==> config.mk <==
export PLATFORM = asap7
export DESIGN_NAME = uart_rx_frame_flat
export DESIGN_NICKNAME = d
export VERILOG_FILES = /design/src/rtl/uart_rx_frame_if.sv /design/src/rtl/uart_rx_frame.sv /design/src/flat_wrapper.sv
export SDC_FILE = /design/constraint.sdc
export NUM_CORES = 1
export LEC_CHECK = 0
export ABC_AREA = 0
export BUFFER_PORTS_ARGS = -buffer_cell BUFx2_ASAP7_75t_R
export CAP_MARGIN = 25
export CORE_MARGIN = 0.5
export CORE_UTILIZATION = 60
export CORNER = BC
export DETAILED_ROUTE_END_ITERATION = 7
export GPL_ROUTABILITY_DRIVEN = 0
export PLACE_DENSITY = 0.84
export SETUP_SLACK_MARGIN = 30.0
export SLEW_MARGIN = 10
export SYNTH_ARGS = -nofsm -noshare
export SYNTH_HDL_FRONTEND = slang
export SYNTH_SLANG_ARGS = --single-unit
==> constraint.sdc <==
# times in ps, capacitances in fF
create_clock -name clk_50m -period 560 [get_ports clk_50m]
set_input_delay 56 -clock clk_50m [delete_from_list [all_inputs] [get_ports clk_50m]]
set_output_delay 56 -clock clk_50m [all_outputs]
set_load 2 [all_outputs]
==> src/rtl/uart_rx_frame_if.sv <==
// uart_rx_frame_if: byte-side handshake bundle for the uart_rx_frame receiver.
//
// Signals:
//   rx         serial line, idle high (driven by the line side)
//   rdy_clr    acknowledge; clears rdy, frame_err and overrun
//   dout       last received byte
//   rdy        byte available
//   busy       receiver is inside a frame
//   frame_err  sticky: a stop bit was sampled low
//   overrun    sticky: a byte completed while rdy was still set
//
// Modports:
//   master  consumer / line side (drives rx and rdy_clr)
//   slave   the receiver itself
interface uart_rx_frame_if;
   logic       rx;
   logic       rdy_clr;
   logic [7:0] dout;
   logic       rdy;
   logic       busy;
   logic       frame_err;
   logic       overrun;

   modport master (
      output rx, rdy_clr,
      input  dout, rdy, busy, frame_err, overrun
   );

   modport slave (
      input  rx, rdy_clr,
      output dout, rdy, busy, frame_err, overrun
   );
endinterface

==> src/rtl/uart_rx_frame.sv <==
// uart_rx_frame: 8N1 UART receiver, LSB first, 16x oversampling, with start-bit
// validation, framing-error and overrun detection.
//
// Parameters:
//   CLK_HZ  input clock frequency in Hz
//   BAUD    line rate; DIV = CLK_HZ/(BAUD*16) clocks per oversample tick (>= 1)
//
// Ports:
//   clk_50m  clock, rising edge
//   rst_n    asynchronous active-low reset
//   bus      uart_rx_frame_if.slave (rx, rdy_clr in; dout, rdy, busy, frame_err,
//            overrun out)
//
// Build option:
//   UART_RX_MAJORITY_EN  when defined, data and stop bits are a 2-of-3 majority of
//                        samples at oversample counts 13, 14 and 15; otherwise a
//                        single sample at count 15. Frame timing is the same.
module uart_rx_frame #(
   parameter int unsigned CLK_HZ = 50_000_000,
   parameter int unsigned BAUD   = 115200
) (
   input logic            clk_50m,
   input logic            rst_n,
   uart_rx_frame_if.slave bus
);

   localparam int unsigned DIV = CLK_HZ / (BAUD * 16);
   localparam int unsigned TW  = (DIV > 1) ? $clog2(DIV) : 1;
   localparam logic [TW-1:0] TICK_LAST = TW'(DIV - 1);

   typedef enum logic [2:0] {
      StIdle,
      StStart,
      StData,
      StStop,
      StWaitHigh
   } state_t;

   // Input synchronizer; both flops idle high so reset never looks like a start bit.
   logic rx_meta, rx_s;

   always_ff @(posedge clk_50m or negedge rst_n) begin
      if (!rst_n) begin
         rx_meta <= 1'b1;
         rx_s    <= 1'b1;
      end else begin
         rx_meta <= bus.rx;
         rx_s    <= rx_meta;
      end
   end

   // Free-running oversample tick generator.
   logic [TW-1:0] tick_cnt_q;
   logic          tick;

   assign tick = (tick_cnt_q == TICK_LAST);

   always_ff @(posedge clk_50m or negedge rst_n) begin
      if (!rst_n) begin
         tick_cnt_q <= '0;
      end else if (tick) begin
         tick_cnt_q <= '0;
      end else begin
         tick_cnt_q <= tick_cnt_q + TW'(1);
      end
   end

   state_t     state_q, state_d;
   logic [3:0] cnt_q, cnt_d;
   logic [2:0] bit_idx_q, bit_idx_d;
   logic [7:0] shreg_q, shreg_d;
   logic [7:0] dout_q, dout_d;
   logic       rdy_q, rdy_d;
   logic       frame_err_q, frame_err_d;
   logic       overrun_q, overrun_d;
   logic       bit_val;

`ifdef UART_RX_MAJORITY_EN
   // Early samples of the current bit: [0] at count 13, [1] at count 14.
   logic [1:0] maj_q, maj_d;

   always_comb begin
      maj_d = maj_q;
      if (tick && (state_q == StData || state_q == StStop)) begin
         if (cnt_q == 4'd13) maj_d[0] = rx_s;
         if (cnt_q == 4'd14) maj_d[1] = rx_s;
      end
   end

   always_ff @(posedge clk_50m or negedge rst_n) begin
      if (!rst_n) begin
         maj_q <= '0;
      end else begin
         maj_q <= maj_d;
      end
   end

   assign bit_val = (maj_q[0] & maj_q[1]) | (maj_q[0] & rx_s) | (maj_q[1] & rx_s);
`else
   assign bit_val = rx_s;
`endif

   always_comb begin
      state_d     = state_q;
      cnt_d       = cnt_q;
      bit_idx_d   = bit_idx_q;
      shreg_d     = shreg_q;
      dout_d      = dout_q;
      rdy_d       = rdy_q;
      frame_err_d = frame_err_q;
      overrun_d   = overrun_q;

      // Acknowledge first; a frame completing on the same edge overrides below.
      if (bus.rdy_clr) begin
         rdy_d       = 1'b0;
         frame_err_d = 1'b0;
         overrun_d   = 1'b0;
      end

      if (tick) begin
         unique case (state_q)
            StIdle: begin
               if (!rx_s) begin
                  cnt_d   = 4'd0;
                  state_d = StStart;
               end
            end
            StStart: begin
               if (cnt_q == 4'd7) begin
                  if (rx_s) begin
                     state_d = StIdle;
                  end else begin
                     cnt_d     = 4'd0;
                     bit_idx_d = 3'd0;
                     state_d   = StData;
                  end
               end else begin
                  cnt_d = cnt_q + 4'd1;
               end
            end
            StData: begin
               cnt_d = cnt_q + 4'd1;
               if (cnt_q == 4'd15) begin
                  shreg_d[bit_idx_q] = bit_val;
                  if (bit_idx_q == 3'd7) begin
                     state_d = StStop;
                  end else begin
                     bit_idx_d = bit_idx_q + 3'd1;
                  end
               end
            end
            StStop: begin
               cnt_d = cnt_q + 4'd1;
               if (cnt_q == 4'd15) begin
                  if (bit_val) begin
                     dout_d = shreg_q;
                     rdy_d  = 1'b1;
                     if (rdy_q && !bus.rdy_clr) overrun_d = 1'b1;
                     state_d = StIdle;
                  end else begin
                     frame_err_d = 1'b1;
                     state_d     = StWaitHigh;
                  end
               end
            end
            StWaitHigh: begin
               // Hold here through a break so it yields a single frame_err.
               if (rx_s) state_d = StIdle;
            end
            default: state_d = StIdle;
         endcase
      end
   end

   always_ff @(posedge clk_50m or negedge rst_n) begin
      if (!rst_n) begin
         state_q     <= StIdle;
         cnt_q       <= '0;
         bit_idx_q   <= '0;
         shreg_q     <= '0;
         dout_q      <= '0;
         rdy_q       <= 1'b0;
         frame_err_q <= 1'b0;
         overrun_q   <= 1'b0;
      end else begin
         state_q     <= state_d;
         cnt_q       <= cnt_d;
         bit_idx_q   <= bit_idx_d;
         shreg_q     <= shreg_d;
         dout_q      <= dout_d;
         rdy_q       <= rdy_d;
         frame_err_q <= frame_err_d;
         overrun_q   <= overrun_d;
      end
   end

   assign bus.dout      = dout_q;
   assign bus.rdy       = rdy_q;
   assign bus.busy      = (state_q != StIdle);
   assign bus.frame_err = frame_err_q;
   assign bus.overrun   = overrun_q;

endmodule

==> src/flat_wrapper.sv <==
// flat-port wrapper written by rule: the top's interface ports become plain ports
module uart_rx_frame_flat 
#(
   parameter int unsigned CLK_HZ = 50_000_000,
   parameter int unsigned BAUD   = 115200
)
  (clk_50m, rst_n, bus_rx, bus_rdy_clr, bus_dout, bus_rdy, bus_busy, bus_frame_err, bus_overrun);
  uart_rx_frame_if bus_i ();
  input logic clk_50m;
  input logic rst_n;
  input wire logic [$bits(bus_i.rx)-1:0] bus_rx;
  input wire logic [$bits(bus_i.rdy_clr)-1:0] bus_rdy_clr;
  output wire logic [$bits(bus_i.dout)-1:0] bus_dout;
  output wire logic [$bits(bus_i.rdy)-1:0] bus_rdy;
  output wire logic [$bits(bus_i.busy)-1:0] bus_busy;
  output wire logic [$bits(bus_i.frame_err)-1:0] bus_frame_err;
  output wire logic [$bits(bus_i.overrun)-1:0] bus_overrun;
  assign bus_i.rx = bus_rx;
  assign bus_i.rdy_clr = bus_rdy_clr;
  assign bus_dout = bus_i.dout;
  assign bus_rdy = bus_i.rdy;
  assign bus_busy = bus_i.busy;
  assign bus_frame_err = bus_i.frame_err;
  assign bus_overrun = bus_i.overrun;
  uart_rx_frame #(.CLK_HZ(CLK_HZ), .BAUD(BAUD)) u_core (.clk_50m(clk_50m), .rst_n(rst_n), .bus(bus_i));
endmodule
==> asap7_excerpts/config.mk <==
# From asap7/config.mk (excerpt)
# The design's config.mk overrides what is set with ?=.
export DONT_USE_CELLS          = *x1p*_ASAP7* *xp*_ASAP7*
export DONT_USE_CELLS          += SDF* ICG*
export IO_PLACER_H             ?= M4
export IO_PLACER_V             ?= M5
export MIN_ROUTING_LAYER       ?= M2
export MIN_CLK_ROUTING_LAYER   ?= M4
export MAX_ROUTING_LAYER       ?= M7
==> asap7_excerpts/tech.lef <==
# From asap7/lef/asap7_tech_1x_201209.lef (excerpt)
LAYER M1
  TYPE ROUTING ;
  DIRECTION VERTICAL ;
  PITCH 0.036 ;
  WIDTH 0.018 ;
END M1
LAYER M2
  TYPE ROUTING ;
  DIRECTION HORIZONTAL ;
  WIDTH 0.018 ;
  PITCH 0.045 0.036 ;
END M2
LAYER M3
  TYPE ROUTING ;
  DIRECTION VERTICAL ;
  PITCH 0.036 ;
  WIDTH 0.018 ;
END M3
LAYER M4
  TYPE ROUTING ;
  DIRECTION HORIZONTAL ;
  PITCH 0.048 ;
  WIDTH 0.024 ;
END M4
LAYER M5
  TYPE ROUTING ;
  DIRECTION VERTICAL ;
  PITCH 0.048 ;
  WIDTH 0.024 ;
END M5
LAYER M6
  TYPE ROUTING ;
  DIRECTION HORIZONTAL ;
  PITCH 0.064 ;
  WIDTH 0.032 ;
END M6
LAYER M7
  TYPE ROUTING ;
  DIRECTION VERTICAL ;
  PITCH 0.064 ;
  WIDTH 0.032 ;
  TYPE ROUTING ;
  DIRECTION VERTICAL ;
END M7
# From asap7/lef/asap7sc7p5t_28_R_1x_220121a.lef (excerpt)
SITE asap7sc7p5t
  CLASS CORE ;
  SIZE 0.054 BY 0.270 ;
END asap7sc7p5t
==> asap7_excerpts/setRC.tcl <==
# From asap7/setRC.tcl (excerpt)
# Resistance in kohm and capacitance in fF, per um of wire. Final timing uses extracted values instead.
set_layer_rc -layer M2 -resistance 4.62311E-02 -capacitance 1.84542E-01
set_layer_rc -layer M3 -resistance 3.63251E-02 -capacitance 1.53955E-01
set_layer_rc -layer M4 -resistance 2.03083E-02 -capacitance 1.89434E-01
set_layer_rc -layer M5 -resistance 1.93005E-02 -capacitance 1.71593E-01
set_layer_rc -layer M6 -resistance 1.18619E-02 -capacitance 1.76146E-01
set_layer_rc -layer M7 -resistance 1.25311E-02 -capacitance 1.47030E-01
set_wire_rc -signal -resistance 3.23151E-02 -capacitance 1.73323E-01
set_wire_rc -clock -resistance 5.13971E-02 -capacitance 1.44549E-01
==> asap7_excerpts/cells.lib <==
/* An excerpt, not the whole library; the values are those that the flow read. It holds, for a
   selection of cell families, the type with the most total area after synthesis of the first run.
   Some cells of the worst setup path after layout of the first run are included. Delay tables are
   given for some arcs of that path. The other tables are samples, cut to their first index points.
   Units and nominal conditions, the same in each file, are given once. Everything else is left out.
   */
/* asap7/lib/NLDM/asap7sc7p5t_INVBUF_RVT_FF_nldm_220122.lib.gz */
library (asap7sc7p5t_INVBUF_RVT_FF_nldm_211120) {
  delay_model : table_lookup;
  capacitive_load_unit (1,ff);
  leakage_power_unit : "1pW";
  time_unit : "1ps";
  voltage_unit : "1V";
  input_threshold_pct_fall : 50;
  input_threshold_pct_rise : 50;
  nom_temperature : 0;
  nom_voltage : 0.77;
  output_threshold_pct_fall : 50;
  output_threshold_pct_rise : 50;
  slew_lower_threshold_pct_fall : 10;
  slew_lower_threshold_pct_rise : 10;
  slew_upper_threshold_pct_fall : 90;
  slew_upper_threshold_pct_rise : 90;
  operating_conditions (PVT_0P77V_0C) {
    process : 1;
    temperature : 0;
    voltage : 0.77;
  }
  lu_table_template (delay_template_7x7_x1) {
    variable_1 : input_net_transition;
    variable_2 : total_output_net_capacitance;
  }
  cell (INVx1_ASAP7_75t_R) {
    area : 0.04374;
    leakage_power () {
      value : 32.6162;
    }
    pin (Y) {
      direction : output;
      function : "!A";
      max_capacitance : 46.08;
      timing () {
        related_pin : "A";
        timing_sense : negative_unate;
        timing_type : combinational;
        cell_fall (delay_template_7x7_x1) {
          index_1 ("5, 10, 20, 40, 80, 160, 320");
          index_2 ("0.72, 1.44, 2.88, 5.76, 11.52, 23.04, 46.08");
          values ( \
            "4.69356, 6.37879, 9.72935, 16.3992, 29.7051, 56.2699, 109.458", \
            "5.91043, 7.93671, 11.3697, 17.9746, 31.2557, 57.8164, 110.967", \
            "7.4414, 10.1602, 14.3589, 21.2492, 34.4354, 61.0358, 114.182", \
            "9.35102, 13.0167, 18.6943, 27.2499, 40.9069, 67.4718, 120.526", \
            "11.6061, 16.525, 24.021, 35.6269, 53.035, 80.1167, 133.667", \
            "14.0438, 20.6049, 30.6629, 45.8437, 69.4384, 104.651, 159.314", \
            "15.9662, 24.7547, 38.2493, 58.9832, 90.5531, 137.12, 207.424" \
          );
        }
      }
    }
    pin (A) {
      direction : input;
      capacitance : 0.683716;
    }
  }
}
/* asap7/lib/NLDM/asap7sc7p5t_OA_RVT_FF_nldm_211120.lib.gz */
library (asap7sc7p5t_OA_RVT_FF_nldm_211120) {
  cell (OA21x2_ASAP7_75t_R) {
    area : 0.10206;
    leakage_power () {
      value : 118.393;
    }
    pin (Y) {
      direction : output;
      function : "(A1 * B) + (A2 * B)";
      max_capacitance : 92.16;
    }
    pin (A1) {
      direction : input;
      capacitance : 0.618357;
    }
    pin (A2) {
      direction : input;
      capacitance : 0.64849;
    }
    pin (B) {
      direction : input;
      capacitance : 0.636321;
    }
  }
}
/* asap7/lib/NLDM/asap7sc7p5t_SIMPLE_RVT_FF_nldm_211120.lib.gz */
library (asap7sc7p5t_SIMPLE_RVT_FF_nldm_250407) {
  lu_table_template (delay_template_7x7) {
    variable_1 : input_net_transition;
    variable_2 : total_output_net_capacitance;
  }
  cell (AND3x1_ASAP7_75t_R) {
    area : 0.08748;
    pin (Y) {
      direction : output;
      function : "(A * B * C)";
      max_capacitance : 46.08;
      timing () {
        related_pin : "C";
        timing_sense : positive_unate;
        timing_type : combinational;
        cell_rise (delay_template_7x7) {
          index_1 ("5, 10, 20, 40, 80, 160, 320");
          index_2 ("0.72, 1.44, 2.88, 5.76, 11.52, 23.04, 46.08");
          values ( \
            "17.1344, 19.7394, 24.1915, 32.1907, 47.435, 77.6336, 137.918", \
            "17.804, 20.4043, 24.8589, 32.8505, 48.1122, 78.3154, 138.603", \
            "19.0026, 21.6116, 26.0782, 34.0846, 49.3432, 79.5548, 139.834", \
            "20.7297, 23.4116, 27.9541, 36.0842, 51.4143, 81.6178, 141.896", \
            "23.4045, 26.1564, 30.7353, 38.9204, 54.353, 84.6764, 144.965", \
            "27.0181, 29.9648, 34.7576, 43.1155, 58.604, 88.9535, 149.403", \
            "31.4445, 34.7351, 39.9432, 48.6956, 64.5387, 95.1238, 155.654" \
          );
        }
      }
    }
    pin (A) {
      direction : input;
      capacitance : 0.653322;
    }
    pin (B) {
      direction : input;
      capacitance : 0.612447;
    }
    pin (C) {
      direction : input;
      capacitance : 0.645417;
    }
  }
  cell (NAND2x1_ASAP7_75t_R) {
    area : 0.08748;
    cell_leakage_power : 73.0228;
    leakage_power () {
      value : 73.0228;
    }
    pin (Y) {
      direction : output;
      function : "(!A) + (!B)";
      max_capacitance : 46.08;
    }
    pin (A) {
      direction : input;
      capacitance : 1.07898;
    }
    pin (B) {
      direction : input;
      capacitance : 1.08055;
    }
  }
}
/* asap7/lib/NLDM/asap7sc7p5t_SEQ_RVT_FF_nldm_220123.lib */
library (asap7sc7p5t_SEQ_RVT_FF_nldm_220123) {
  lu_table_template (delay_template_7x7) {
    variable_1 : input_net_transition;
    variable_2 : total_output_net_capacitance;
  }
  power_lut_template (passive_power_template_7x1) {
    variable_1 : input_transition_time;
  }
  cell (DFFASRHQNx1_ASAP7_75t_R) {
    area : 0.37908;
    leakage_power () {
      value : 190.671;
    }
    pin (QN) {
      direction : output;
      function : "IQN";
      max_capacitance : 46.08;
      timing () {
        related_pin : "CLK";
        timing_sense : non_unate;
        timing_type : rising_edge;
        cell_rise (delay_template_7x7) {
          index_1 ("5, 10, 20, 40, 80, 160, 320");
          index_2 ("0.72, 1.44, 2.88, 5.76, 11.52, 23.04, 46.08");
          values ( \
            "36.9439, 40.4758, 46.3054, 55.9834, 72.4464, 103.23, 163.707", \
            "38.459, 42.001, 47.8334, 57.5094, 74.0094, 104.727, 165.441", \
            "41.1668, 44.7092, 50.5411, 60.2201, 76.7139, 107.432, 168.159", \
            "45.1073, 48.6359, 54.4694, 64.1477, 80.6348, 111.372, 172.001", \
            "50.24, 53.786, 59.6159, 69.2883, 85.7843, 116.456, 177.253", \
            "56.9003, 60.432, 66.263, 75.9417, 92.3965, 123.158, 183.723", \
            "64.9872, 68.507, 74.3301, 83.9773, 100.474, 131.281, 191.669" \
          );
        }
      }
    }
    pin (CLK) {
      direction : input;
      capacitance : 0.503152;
      internal_power () {
        when : "(!D * !RESETN * !SETN * !QN)";
        rise_power (passive_power_template_7x1) {
          index_1 ("5, 10, 20");
          values ( \
            "0.3345, 0.32966, 0.324972" \
          );
        }
      }
    }
    pin (D) {
      direction : input;
      capacitance : 0.623429;
    }
    pin (RESETN) {
      direction : input;
      capacitance : 0.802909;
    }
    pin (SETN) {
      direction : input;
      capacitance : 1.16446;
    }
    ff (IQN,IQNN) {
      clear : "!SETN";
      clocked_on : "CLK";
      next_state : "!D";
      preset : "!RESETN";
    }
  }
}
; ---- The excerpt's cells in the synthesized netlist of the first run
[synth_cells_by_type]
columns = lib_cell, count, area_um2
row1 = DFFASRHQNx1, 36, 13.647
row2 = OA21x2, 18, 1.837
row3 = NAND2x1, 17, 1.487
row4 = INVx1, 28, 1.225
row5 = AND3x1, 3, 0.262
row6 = types not in the excerpt (30), 93, 10.060
row7 = total, 195, 28.518

; ---- Slew, load and delay along the final worst setup path of the first run
; Loads are pin plus wire capacitance. Wire resistance can move a delay away from a plain table lookup.
[layout_launch]
kind = register to output
launch_clk_at_ps = 37.8
[layout_arcs]
columns = lib_cell, arc, edge_in_out, input_wire_delay_ps, input_slew_ps, fanout, output_load_fF, arc_delay_ps, t_out_ps
row1 = DFFASRHQNx1, CLK -> QN, rise -> rise, 0.0, 23.3, 10, 8.33, 67.9, 105.7
row2 = AND3x1, C -> Y, rise -> rise, 0.7, 60.6, 8, 7.38, 41.4, 147.8
row3 = INVx1, A -> Y, rise -> fall, 1.1, 49.8, 2, 1.32, 13.2, 162.1
row4 = BUFx2, A -> Y, fall -> fall, 0.1, 16.8, 1, 2.07, 18.1, 180.2
[layout_path_end]
arrival_time_ps = 180.4
required_time_ps = 504.0
setup_slack_ps = 323.6

==> impl_metrics.env, run 1 <==
export IMPL_p_sw_mw=0.0413
export IMPL_floorplan_die_width_um=7.89
export IMPL_yosys_cell_types_count=35
export IMPL_cts_repair_timing_setup_buffer_count=0
export IMPL_power_density_nw_per_um2=3980
export IMPL_htreeDepth=2
export IMPL_die_footprint_um2=62.3
export IMPL_path_max_fanout=10
export IMPL_synth_top_cells_by_count="DFFASRHQNx1 (36), INVx1 (28), OA21x2 (18)"
export IMPL_worstRegToRegCells=5
export IMPL_grt_remaining_overflow=0
export IMPL_route_detailed_drc=0
export IMPL_ys_dominant_reg_cell="DFFASRHQNx1"
export IMPL_cell_rows=25
export IMPL_worst_slew_pin_transition_ps=117
export IMPL_maxSlewHeadroom_pct=63.3
export IMPL_unrepaired_setup_endpoints_after_global_routing="no"
export IMPL_cpMaxStageDelayCell="DFFASRHQNx1"
export IMPL_clkTransAtPathRegs_ps=23
export IMPL_setup_violations=0
export IMPL_intPower_mw=0.0875
export IMPL_outcome="complete, no violations"
export IMPL_critPathMaxStageDelay_ps=68
export IMPL_yosysTopAreaCell="DFFASRHQNx1"
export IMPL_power_total_mw=0.129
export IMPL_layout_filler_cells=269
export IMPL_hold_depth=1
export IMPL_cts_tree="done"
export IMPL_critical_path_endpoint_category="output pin"
export IMPL_detailed_place_hpwl_um=312
export IMPL_synth_yosys_seq_area_share_pct=47.9
export IMPL_placeableCoreArea_um2=45.9
export IMPL_timing_fmax_mhz=4230
export IMPL_critical_path_cell_list="AND3x1 -> INVx1 -> BUFx2"
export IMPL_totalNegativeSetupSlack_ps=0
export IMPL_setup_worst_path_class="register to output pin"
export IMPL_worstPathArrival_ps=180
export IMPL_drt_wl_total_um=415
export IMPL_cts_root_buf="BUFx2"
export IMPL_drt_initial_drc_count=21
export IMPL_power_share_combinational_pct=7.9
export IMPL_pin_count_of_the_biggest_net_entering_global_routing=37
export IMPL_first_pass_iters=4
export IMPL_syn_area_um2=28.5
export IMPL_detail_route_vias_per_cell=6.27
export IMPL_wl_per_cell_um=1.41
export IMPL_critical_path_n_buffers_inverters=2
export IMPL_leakage_nw=16.2
export IMPL_post_synth_top_area_fraction_pct=47.9
export IMPL_antenna_cell_count=0
export IMPL_port_buffers=15
export IMPL_fin_worst_skew_ps=3.48
export IMPL_overall_via_count_from_detail_route=1843
export IMPL_max_cap_violations=0
export IMPL_r2r_start="u_core.cnt_q[1]$_DFFE_PN0P_"
export IMPL_clock_power_share_pct=45.9
export IMPL_ys_seq_elements=36
export IMPL_vdd_ir_drop_worst_mv=0.973
export IMPL_post_cts_hold_buffer_count=0
export IMPL_worst_r2r_setup_slack_ps=325
export IMPL_timing_critical_path_from_type="register"
export IMPL_hold_path_class="input port to register"
export IMPL_final_period_utilization_pct=42.2
export IMPL_crit_reg2reg_capture="u_core.shreg_q[7]$_DFFE_PN0P_"
export IMPL_die_y_extent_um=7.89
export IMPL_whs_ps=14.8
export IMPL_asyncSetResetFlopFracSynth_pct=100
export IMPL_pwr_share_seq_pct=46.1
export IMPL_cts_root_to_sink_buffers=2
export IMPL_cts_sink_count=36
export IMPL_report_final_slew_viol_count=0
export IMPL_number_of_global_route_vias_before_repair=1683
export IMPL_cts_resized=0
export IMPL_syn2layout_area_growth_pct=13.4
export IMPL_ioPinCount=16
export IMPL_critical_path_top_delay_family="flip-flops"
export IMPL_ys_top_cells_by_area="DFFASRHQNx1 (48%), OA21x2 (6.4%), NAND2x1 (5.2%), INVx1 (4.3%), OR3x1 (3.7%)"
export IMPL_drive_above_1_share_pct=26.6
export IMPL_tritoncts_num_buffers=5
export IMPL_synth_instances=195
export IMPL_synthMostInstantiatedCell="DFFASRHQNx1"
export IMPL_finalHoldViolCount=0
export IMPL_grtUsageTotal_pct=9.66
export IMPL_holdPathEnd="u_core.rx_meta$_DFF_PN1_"
export IMPL_p_sw_share_pct=32.0
export IMPL_drt_antenna_violating_nets=0
export IMPL_final_net_count=247
export IMPL_worstSkewPairLatency_ps=38
export IMPL_yosysWarningCount=1
export IMPL_layout_min_cycle_time_ps=236
export IMPL_postSynthAreaPerCell_um2=0.146
export IMPL_hold_path_startpoint="bus_rx"
export IMPL_initial_util_pct=62.1
export IMPL_critical_path_required_ps=504
export IMPL_global_route_wire_length_before_repair_um=730
stage by stage:
step	instances	cell area, um2	utilization, %	worst slack, ps
after floorplan	230	30.0	-	345
after global placement	286	31.6	68.8	333
after detailed placement	286	31.6	68.8	329
after CTS	294	32.4	70.4	323
after global routing	294	32.4	70.4	315
final	294	32.4	70.4	324
power by group through the flow:
| stage | combinational, mW | sequential, mW | clock, mW |
|---|---|---|---|
| after global routing | 0.0109 | 0.0595 | 0.0627 |
| after floorplan | 0.00871 | 0.0605 | 0 |
| final | 0.0102 | 0.0594 | 0.0592 |
| after detailed placement | 0.0101 | 0.0614 | 0 |
| after global placement | 0.0100 | 0.0613 | 0 |
| after CTS | 0.0101 | 0.0594 | 0.0597 |
how the worst max path moves through the flow:
stage | depth (start not counted) | from | endpoint | slack (ps)
finish | 3 | u_core.state_q[1]$_DFFE_PN0P_ | bus_busy | 324
global route | 3 | u_core.state_q[1]$_DFFE_PN0P_ | bus_busy | 315
CTS | 3 | u_core.state_q[1]$_DFFE_PN0P_ | bus_busy | 323
detailed placement | 5 | u_core.cnt_q[1]$_DFFE_PN0P_ | u_core.shreg_q[5]$_DFFE_PN0P_ | 329
global placement | 5 | u_core.cnt_q[1]$_DFFE_PN0P_ | u_core.shreg_q[5]$_DFFE_PN0P_ | 333
floorplan | 6 | u_core.cnt_q[1]$_DFFE_PN0P_ | u_core.shreg_q[6]$_DFFE_PN0P_ | 345
metal layers:
| layer | GRT usage [%] | part of all wire (%) | wire length [um] |
|---|---|---|---|
| M2 | 23.4 | 38 | 157 |
| M3 | 18.5 | 50 | 208 |
| M4 | 2.80 | 9.9 | 41 |
| M5 | 2.87 | 1.7 | 7 |
| M6 | 0 | 0 | 0 |
| M7 | 0 | 0 | 0 |
cells by family (layout without fill, tap and decap cells):
logic type	after synthesis	after routing	share of synthesized area [%]
buffers and inverters	38	52	7.98
and+or+nand+nor	70	70	23.9
other	1	36	0.153
xor gates and xnor gates	2	2	1.12
DFF	36	36	47.9
AOI/OAI and AO/OA	48	48	19.0
state kept, by name (all words and copies together), names as in the netlist:
signal                cells
u_core.bit_idx_q          3
u_core.tick_cnt_q         5
u_core.shreg_q            8
u_core.state_q            3
u_core.bus.overrun        1
u_core.cnt_q              4
u_core.bus.dout           8
u_core.bus.rdy            1
u_core.rx_meta            1
u_core.bus.frame_err      1
u_core.bit_val            1
placed cells by master, fill, tap and decap left out, types with 2 or more instances in the layout:
cell type    Yosys  final
DFFASRHQNx1     36     36
TIEHIx1          1     36
INVx1           28     28
BUFx2            4     21
OA21x2          18     18
NAND2x1         17     17
OR3x1           12     12
OR4x1            9      9
AO21x1           8      8
AND2x2           7      7
NOR2x1           6      6
OAI21x1          6      6
AOI21x1          5      5
OAI22x1          4      4
OR2x2            4      4
AND2x4           4      4
AND3x1           3      3
AO22x1           2      2
AND4x1           2      2
area by class of cell:
type / instances / area [um2] / share of cell area, %
sequential: 36 / 13.6 / 42.2
multi-input combinational: 120 / 12.6 / 38.8
tie: 36 / 1.57 / 4.87
tap: 50 / 1.46 / 4.51
inverter: 29 / 1.28 / 3.97
timing repair buffer: 15 / 1.09 / 3.38
clock buffer: 7 / 0.671 / 2.07
clock inverter: 1 / 0.0729 / 0.225
(Power assumes the default switching activity.)
==> run 2, diff against run 1 <==
--- a/config.mk
+++ b/config.mk
@@ -5,15 +5,15 @@
 export SDC_FILE = /design/constraint.sdc
 export NUM_CORES = 1
 export LEC_CHECK = 0
-export ABC_AREA = 0
+export ABC_AREA = 1
 export BUFFER_PORTS_ARGS = -buffer_cell BUFx2_ASAP7_75t_R
 export CAP_MARGIN = 25
 export CORE_MARGIN = 0.5
-export CORE_UTILIZATION = 60
+export CORE_UTILIZATION = 55
 export CORNER = BC
 export DETAILED_ROUTE_END_ITERATION = 7
 export GPL_ROUTABILITY_DRIVEN = 0
-export PLACE_DENSITY = 0.84
+export PLACE_DENSITY = 0.81
 export SETUP_SLACK_MARGIN = 30.0
 export SLEW_MARGIN = 10
 export SYNTH_ARGS = -nofsm -noshare
==> constraint.sdc (replaced) <==
# times in ps, capacitances in fF
create_clock -name clk_50m -period 210 [get_ports clk_50m]
set_input_delay 21 -clock clk_50m [delete_from_list [all_inputs] [get_ports clk_50m]]
set_output_delay 21 -clock clk_50m [all_outputs]
set_load 2 [all_outputs]
==> run 2 against run 1 <==
  * Routed wire length rose by 34%
  * Via count rose by 21%
  * Register-to-register slack got worse by 310 ps
  * Non-clock buffer count rose by 46
  * Critical path depth rose by 4
  * Design area rose by 30%
  * Die area rose by 23%
  * Flip-flop and latch count did not move
  * Cell count rose by 31%
  * Clock-buffer cell count did not move
  * Clock power rose to 2.7 times the previous value
  * Global-route usage fell by 0.90 points
  * Critical endpoint is now u_core.bit_idx_q[0]$_DFFE_PN0P_
  * Largest cell class is now multi-input gates
==> impl_metrics.env, run 2 <==
export IMPL_critical_path_required_ps=245
export IMPL_hold_depth=3
export IMPL_syn2layout_area_growth_pct=27.5
export IMPL_layout_filler_cells=292
export IMPL_htreeDepth=2
export IMPL_drt_antenna_violating_nets=0
export IMPL_cts_root_buf="BUFx2"
export IMPL_die_footprint_um2=76.5
export IMPL_critical_path_endpoint_category="register"
export IMPL_die_y_extent_um=8.75
export IMPL_register_area_um2=13.6
export IMPL_grtUsageTotal_pct=8.76
export IMPL_ys_seq_elements=36
export IMPL_worstSkewPairLatency_ps=39
export IMPL_pin_count_of_the_biggest_net_entering_global_routing=25
export IMPL_critical_path_n_buffers_inverters=1
export IMPL_final_period_utilization_pct=91.2
export IMPL_setup_worst_path_class="register to register"
export IMPL_leakage_nw=23.0
export IMPL_worstRegToRegCells=7
export IMPL_layout_min_cycle_time_ps=192
export IMPL_max_cap_violations=0
export IMPL_tritoncts_num_buffers=5
export IMPL_yosysWarningCount=1
export IMPL_drt_wl_total_um=557
export IMPL_cts_tree="done"
export IMPL_unrepaired_setup_endpoints_after_global_routing="yes"
export IMPL_ioPinCount=16
export IMPL_wl_per_cell_um=1.45
export IMPL_worstPathArrival_ps=226
export IMPL_critPathMaxStageDelay_ps=60
export IMPL_hold_path_class="input port to register"
export IMPL_fin_worst_skew_ps=3.16
export IMPL_postSynthAreaPerCell_um2=0.144
export IMPL_layout_setup_ws_ps=18.5
export IMPL_timing_fmax_mhz=5220
export IMPL_number_of_global_route_vias_before_repair=1982
export IMPL_drt_initial_drc_count=22
export IMPL_synth_top_cells_by_count="DFFASRHQNx1 (36), INVx1 (36), NAND2x1 (29)"
export IMPL_cts_sink_count=36
export IMPL_power_density_nw_per_um2=9120
export IMPL_vdd_ir_drop_worst_mv=2.46
export IMPL_critical_path_top_delay_family="simple AND/OR/NAND/NOR gates"
export IMPL_path_max_fanout=5
export IMPL_overall_via_count_from_detail_route=2231
export IMPL_floorplan_die_width_um=8.75
export IMPL_finalHoldViolCount=0
export IMPL_multi_input_comb_area_um2=17.0
export IMPL_totalNegativeSetupSlack_ps=0
export IMPL_synth_instances=229
export IMPL_r2r_start="u_core.state_q[2]$_DFFE_PN0P_"
export IMPL_outcome="complete, no violations"
export IMPL_crit_reg2reg_capture="u_core.bit_idx_q[0]$_DFFE_PN0P_"
export IMPL_setup_violations=0
export IMPL_asyncSetResetFlopFracSynth_pct=100
export IMPL_placeableCoreArea_um2=58.0
export IMPL_global_route_wire_length_before_repair_um=855
export IMPL_drive_above_1_share_pct=34.8
export IMPL_yosysTopAreaCell="DFFASRHQNx1"
export IMPL_hold_path_startpoint="bus_rx"
export IMPL_top_routing_layer_in_use="M5"
export IMPL_ys_dominant_reg_cell="DFFASRHQNx1"
export IMPL_cell_rows=28
export IMPL_most_common_layout_cells="DFFASRHQNx1 (36), TIEHIx1 (36), BUFx3 (35), INVx1 (34), BUFx2 (26)"
export IMPL_grt_remaining_overflow=0
export IMPL_post_synth_top_area_fraction_pct=41.3
export IMPL_holdPathEnd="u_core.rx_meta$_DFF_PN1_"
export IMPL_route_detailed_drc=0
export IMPL_final_net_count=331
export IMPL_worst_r2r_setup_slack_ps=18
export IMPL_worst_slew_pin_transition_ps=60.3
export IMPL_port_buffers=15
export IMPL_timing_critical_path_from_type="register"
export IMPL_initial_util_pct=57.0
export IMPL_antenna_cell_count=0
export IMPL_syn_area_um2=33.0
export IMPL_m4RoutedLength_um=40
export IMPL_first_pass_iters=3
export IMPL_maxSlewHeadroom_pct=81.1
export IMPL_cpMaxStageDelayCell="DFFASRHQNx1"
export IMPL_drt_m2_wl_um=192
export IMPL_route_m3_wl_um=315
export IMPL_detailed_place_hpwl_um=372
export IMPL_yosys_cell_types_count=30
export IMPL_detail_route_vias_per_cell=5.81
export IMPL_critical_path_cell_list="NAND2x2 -> NOR2x2 -> AND2x4 -> OAI21x1 -> INVx4 -> NAND3x1 -> NAND2x1"
export IMPL_cts_root_to_sink_buffers=2
export IMPL_clkTransAtPathRegs_ps=25
export IMPL_report_final_slew_viol_count=0
export IMPL_synth_yosys_seq_area_share_pct=41.3
export IMPL_detailedPlace_worstSlack_ps=14.9
export IMPL_ys_top_cells_by_area="DFFASRHQNx1 (41%), NAND2x1 (7.7%), NOR2x1 (5.8%), OAI21x1 (5.7%), INVx1 (4.8%)"
-- run 2: worst max path at each step --
stage / slack [ps] / end / from / cells after the start
6_report: 18 / u_core.bit_idx_q[0]$_DFFE_PN0P_ / u_core.state_q[2]$_DFFE_PN0P_ / 7
3_5_place_dp: 15 / u_core.shreg_q[3]$_DFFE_PN0P_ / u_core.state_q[2]$_DFFE_PN0P_ / 7
3_3_place_gp: 19 / u_core.shreg_q[1]$_DFFE_PN0P_ / u_core.state_q[2]$_DFFE_PN0P_ / 7
5_1_grt: 17 / u_core.bit_idx_q[2]$_DFFE_PN0P_ / u_core.state_q[2]$_DFFE_PN0P_ / 7
2_1_floorplan: 27 / u_core.shreg_q[2]$_DFFE_PN0P_ / u_core.state_q[2]$_DFFE_PN0P_ / 7
4_1_cts: 25 / u_core.bit_idx_q[1]$_DFFE_PN0P_ / u_core.state_q[2]$_DFFE_PN0P_ / 7
-- run 2: tightest hold or removal path, cell delays in order --
cell and delay, ps:
BUFx2 10, BUFx2 12, BUFx2 12
-- run 2: report_power, final --
| part | switching [mW] | internal, mW | leakage [nW] |
|---|---|---|---|
| clock network | 0.0875 | 0.0729 | 0.538 |
| registers | 0.00196 | 0.154 | 3.75 |
| logic | 0.0418 | 0.0257 | 18.7 |
| total | 0.131 | 0.253 | 23.0 |
-- run 2: cell type report --
type	count	area share, %
Multi-Input combinational cell	143	40.4
Tap cell	56	3.88
Timing Repair Buffer	61	12.8
Inverter	44	5.05
Clock inverter	1	0.173
Clock buffer	7	1.59
Tie cell	36	3.74
Sequential cell	36	32.4
-- run 2: logic make-up after synthesis --
kind of cell,after synthesis,synth area share (%)
AOI/OAI and AO/OA,44,14.8
xor gates and xnor gates,2,0.971
buffers and inverters,50,9.01
DFF,36,41.3
other,1,0.132
and+or+nand+nor,96,33.8
-- run 2: timing repair --
| item | 4_1_cts | 5_1_grt |
|---|---|---|
| resized for setup | 12 | 6 |
| hold buffers | 6 | 0 |
| cloned | 1 | 1 |
| endpoints found under the setup margin | 28 | 22 |
| setup buffers | 21 | 11 |
| pin swaps | 13 | 13 |
| hold endpoints to repair | 14 | 0 |
-- run 2: metal layers --
layer	up-vias	GRT usage, %
M3	115	18.9
M7	-	0
M4	12	2.15
M1	876	-
M2	1228	19.3
M6	0	0
M5	0	2.36
-- run 2: metrics by stage --
stage | instance area, um2 | power [mW] | hold slack (ps) | std cells | util [%]
2_1_floorplan | 34.6 | 0.198 | -4.79 | 264 | -
3_3_place_gp | 37.0 | 0.208 | 22.2 | 336 | 63.9
3_5_place_dp | 37.0 | 0.208 | 22.1 | 336 | 63.9
4_1_cts | 40.8 | 0.376 | 1.95 | 372 | 70.3
5_1_grt | 42.1 | 0.394 | 0.827 | 384 | 72.7
6_report | 42.1 | 0.384 | 2.80 | 384 | 72.7
==> run 3, diff against run 2 <==
==> constraint.sdc (replaced) <==
# times in ps, capacitances in fF
create_clock -name clk_50m -period 210 [get_ports clk_50m]
set_input_delay 10.5 -clock clk_50m [delete_from_list [all_inputs] [get_ports clk_50m]]
set_output_delay 10.5 -clock clk_50m [all_outputs]
set_load 2 [all_outputs]
==> run 3 against run 2 <==
  * First-iteration DRC count fell by 36%
  * Die area did not move
  * Total power fell by 0.68%
  * Setup slack improved by 2.0 ps
  * Clock power barely moved
  * Global-route usage rose by 0.64 points
  * Critical path type unchanged
  * Highest routed layer unchanged
==> impl_metrics.env, run 3 (same netlist as run 2, synthesis figures left out) <==
export IMPL_die_y_extent_um=8.75
export IMPL_report_final_slew_viol_count=0
export IMPL_tritoncts_num_buffers=5
export IMPL_clock_power_share_pct=42.0
export IMPL_outcome="complete, no violations"
export IMPL_critical_path_endpoint_category="register"
export IMPL_unrepaired_setup_endpoints_after_global_routing="yes"
export IMPL_wl_per_cell_um=1.48
export IMPL_p_sw_mw=0.128
export IMPL_route_detailed_drc=0
export IMPL_finalHoldViolCount=0
export IMPL_pin_count_of_the_biggest_net_entering_global_routing=37
export IMPL_ioPinCount=16
export IMPL_setup_violations=0
export IMPL_pwr_share_seq_pct=41.2
export IMPL_whs_ps=1.31
export IMPL_worst_slew_pin_transition_ps=121
export IMPL_finish_cell_count_without_fillers=385
export IMPL_placeableCoreArea_um2=58.0
export IMPL_final_net_count=333
export IMPL_worstRegToRegCells=7
export IMPL_layout_cell_area_non_filler_um2=42.8
export IMPL_hold_path_class="input port to async pin"
export IMPL_cts_root_to_sink_buffers=2
export IMPL_antenna_cell_count=0
export IMPL_clkTransAtPathRegs_ps=25
export IMPL_overall_via_count_from_detail_route=2256
export IMPL_power_total_mw=0.382
export IMPL_critical_path_required_ps=236
export IMPL_cell_rows=28
export IMPL_leakage_nw=24.5
export IMPL_cts_tree="done"
export IMPL_intPower_mw=0.254
export IMPL_final_period_utilization_pct=90.3
export IMPL_timing_fmax_mhz=5280
export IMPL_grt_remaining_overflow=0
export IMPL_most_common_layout_cells="DFFASRHQNx1 (36), TIEHIx1 (36), INVx1 (35), BUFx3 (32), BUFx2 (27)"
export IMPL_drt_wl_total_um=571
export IMPL_maxSlewHeadroom_pct=62.2
export IMPL_vdd_ir_drop_worst_mv=3.27
export IMPL_register_area_um2=13.6
export IMPL_initial_util_pct=57.0
export IMPL_p_sw_share_pct=33.5
export IMPL_number_of_global_route_vias_before_repair=2074
export IMPL_power_density_nw_per_um2=8930
export IMPL_worst_r2r_setup_slack_ps=20
export IMPL_multi_input_comb_area_um2=17.4
export IMPL_totalNegativeSetupSlack_ps=0
export IMPL_timing_critical_path_from_type="register"
export IMPL_detailed_place_hpwl_um=354
export IMPL_max_cap_violations=0
export IMPL_floorplan_die_width_um=8.75
export IMPL_placedCellCount=335
export IMPL_port_buffers=15
export IMPL_crit_reg2reg_capture="u_core.bit_idx_q[2]$_DFFE_PN0P_"
export IMPL_cts_sink_count=36
export IMPL_cts_root_buf="BUFx2"
export IMPL_drt_initial_drc_count=14
export IMPL_drive_above_1_share_pct=36.8
export IMPL_fin_worst_skew_ps=3.86
export IMPL_drt_antenna_violating_nets=0
export IMPL_die_footprint_um2=76.5
export IMPL_power_share_combinational_pct=16.8
export IMPL_layout_min_cycle_time_ps=190
export IMPL_global_route_wire_length_before_repair_um=919
export IMPL_path_max_fanout=5
export IMPL_worstPathArrival_ps=215
export IMPL_setup_worst_path_class="register to register"
export IMPL_r2r_start="u_core.state_q[2]$_DFFE_PN0P_"
export IMPL_grtUsageTotal_pct=9.40
export IMPL_detail_route_vias_per_cell=5.86
export IMPL_worstSkewPairLatency_ps=38
export IMPL_placement_stage_cell_area_um2=36.9
export IMPL_syn2layout_area_growth_pct=29.5
export IMPL_first_pass_iters=2
export IMPL_htreeDepth=2
export IMPL_layout_filler_cells=268
## run 3: cell type report
cell class                 instances  area share [%]
clock buffer                       7            1.67
inverter                          44            4.94
multi-input combinational        143            40.6
sequential                        36            31.9
tap                               56            3.82
tie                               36            3.68
timing repair buffer              63            13.4
## run 3: how the worst max path moves through the flow
stage | cells past startpoint | start | slack [ps] | endpoint
after global placement | 7 | u_core.state_q[2]$_DFFE_PN0P_ | 19 | u_core.shreg_q[1]$_DFFE_PN0P_
after CTS | 7 | u_core.state_q[2]$_DFFE_PN0P_ | 23 | u_core.bit_idx_q[0]$_DFFE_PN0P_
after detailed placement | 7 | u_core.state_q[2]$_DFFE_PN0P_ | 14 | u_core.shreg_q[2]$_DFFE_PN0P_
after floorplan | 7 | u_core.state_q[2]$_DFFE_PN0P_ | 27 | u_core.shreg_q[2]$_DFFE_PN0P_
after global routing | 7 | u_core.state_q[2]$_DFFE_PN0P_ | 15 | u_core.bit_idx_q[0]$_DFFE_PN0P_
final | 7 | u_core.state_q[2]$_DFFE_PN0P_ | 20 | u_core.bit_idx_q[2]$_DFFE_PN0P_
## run 3: per-stage QoR
stage | util (%) | setup WS (ps)
2_1_floorplan | - | 27.4
3_3_place_gp | 63.7 | 18.8
3_5_place_dp | 63.7 | 13.9
4_1_cts | 69.9 | 23.4
5_1_grt | 73.8 | 15.1
6_report | 73.8 | 20.4
## run 3: what timing repair did
action                                  4_1_cts  5_1_grt
gates cloned                                  2        2
setup buffers                                21       11
endpoints found under the hold margin        38        1
endpoints found under the setup margin       27       23
hold buffers                                  6        1
gates resized for setup                       8       21
pin swaps                                    14       14
## run 3: power groups by stage
stage	logic [mW]	clock network [mW]	registers, mW
final	0.0642	0.160	0.157
after global routing	0.0670	0.167	0.157
after CTS	0.0584	0.161	0.157
after detailed placement	0.0441	0	0.164
after global placement	0.0439	0	0.163
after floorplan	0.0364	0	0.161
## run 3: layer usage
metal | global-route usage (%) | wire (um) | vias to the layer above
M1 | - | - | 879
M2 | 20.9 | 201 | 1261
M3 | 20.2 | 322 | 104
M4 | 2.31 | 38 | 12
M5 | 2.36 | 9 | 0
M6 | 0 | 0 | 0
M7 | 0 | 0 | -
## run 3: worst max-delay path, stage by stage, from the launching register on
cell and delay (ps):
DFFASRHQNx1 58, NAND2x2 23, NOR2x2 20, AND2x4 19, OAI21x1 20, BUFx3 19
OAI21x1 7, NAND2x1 9
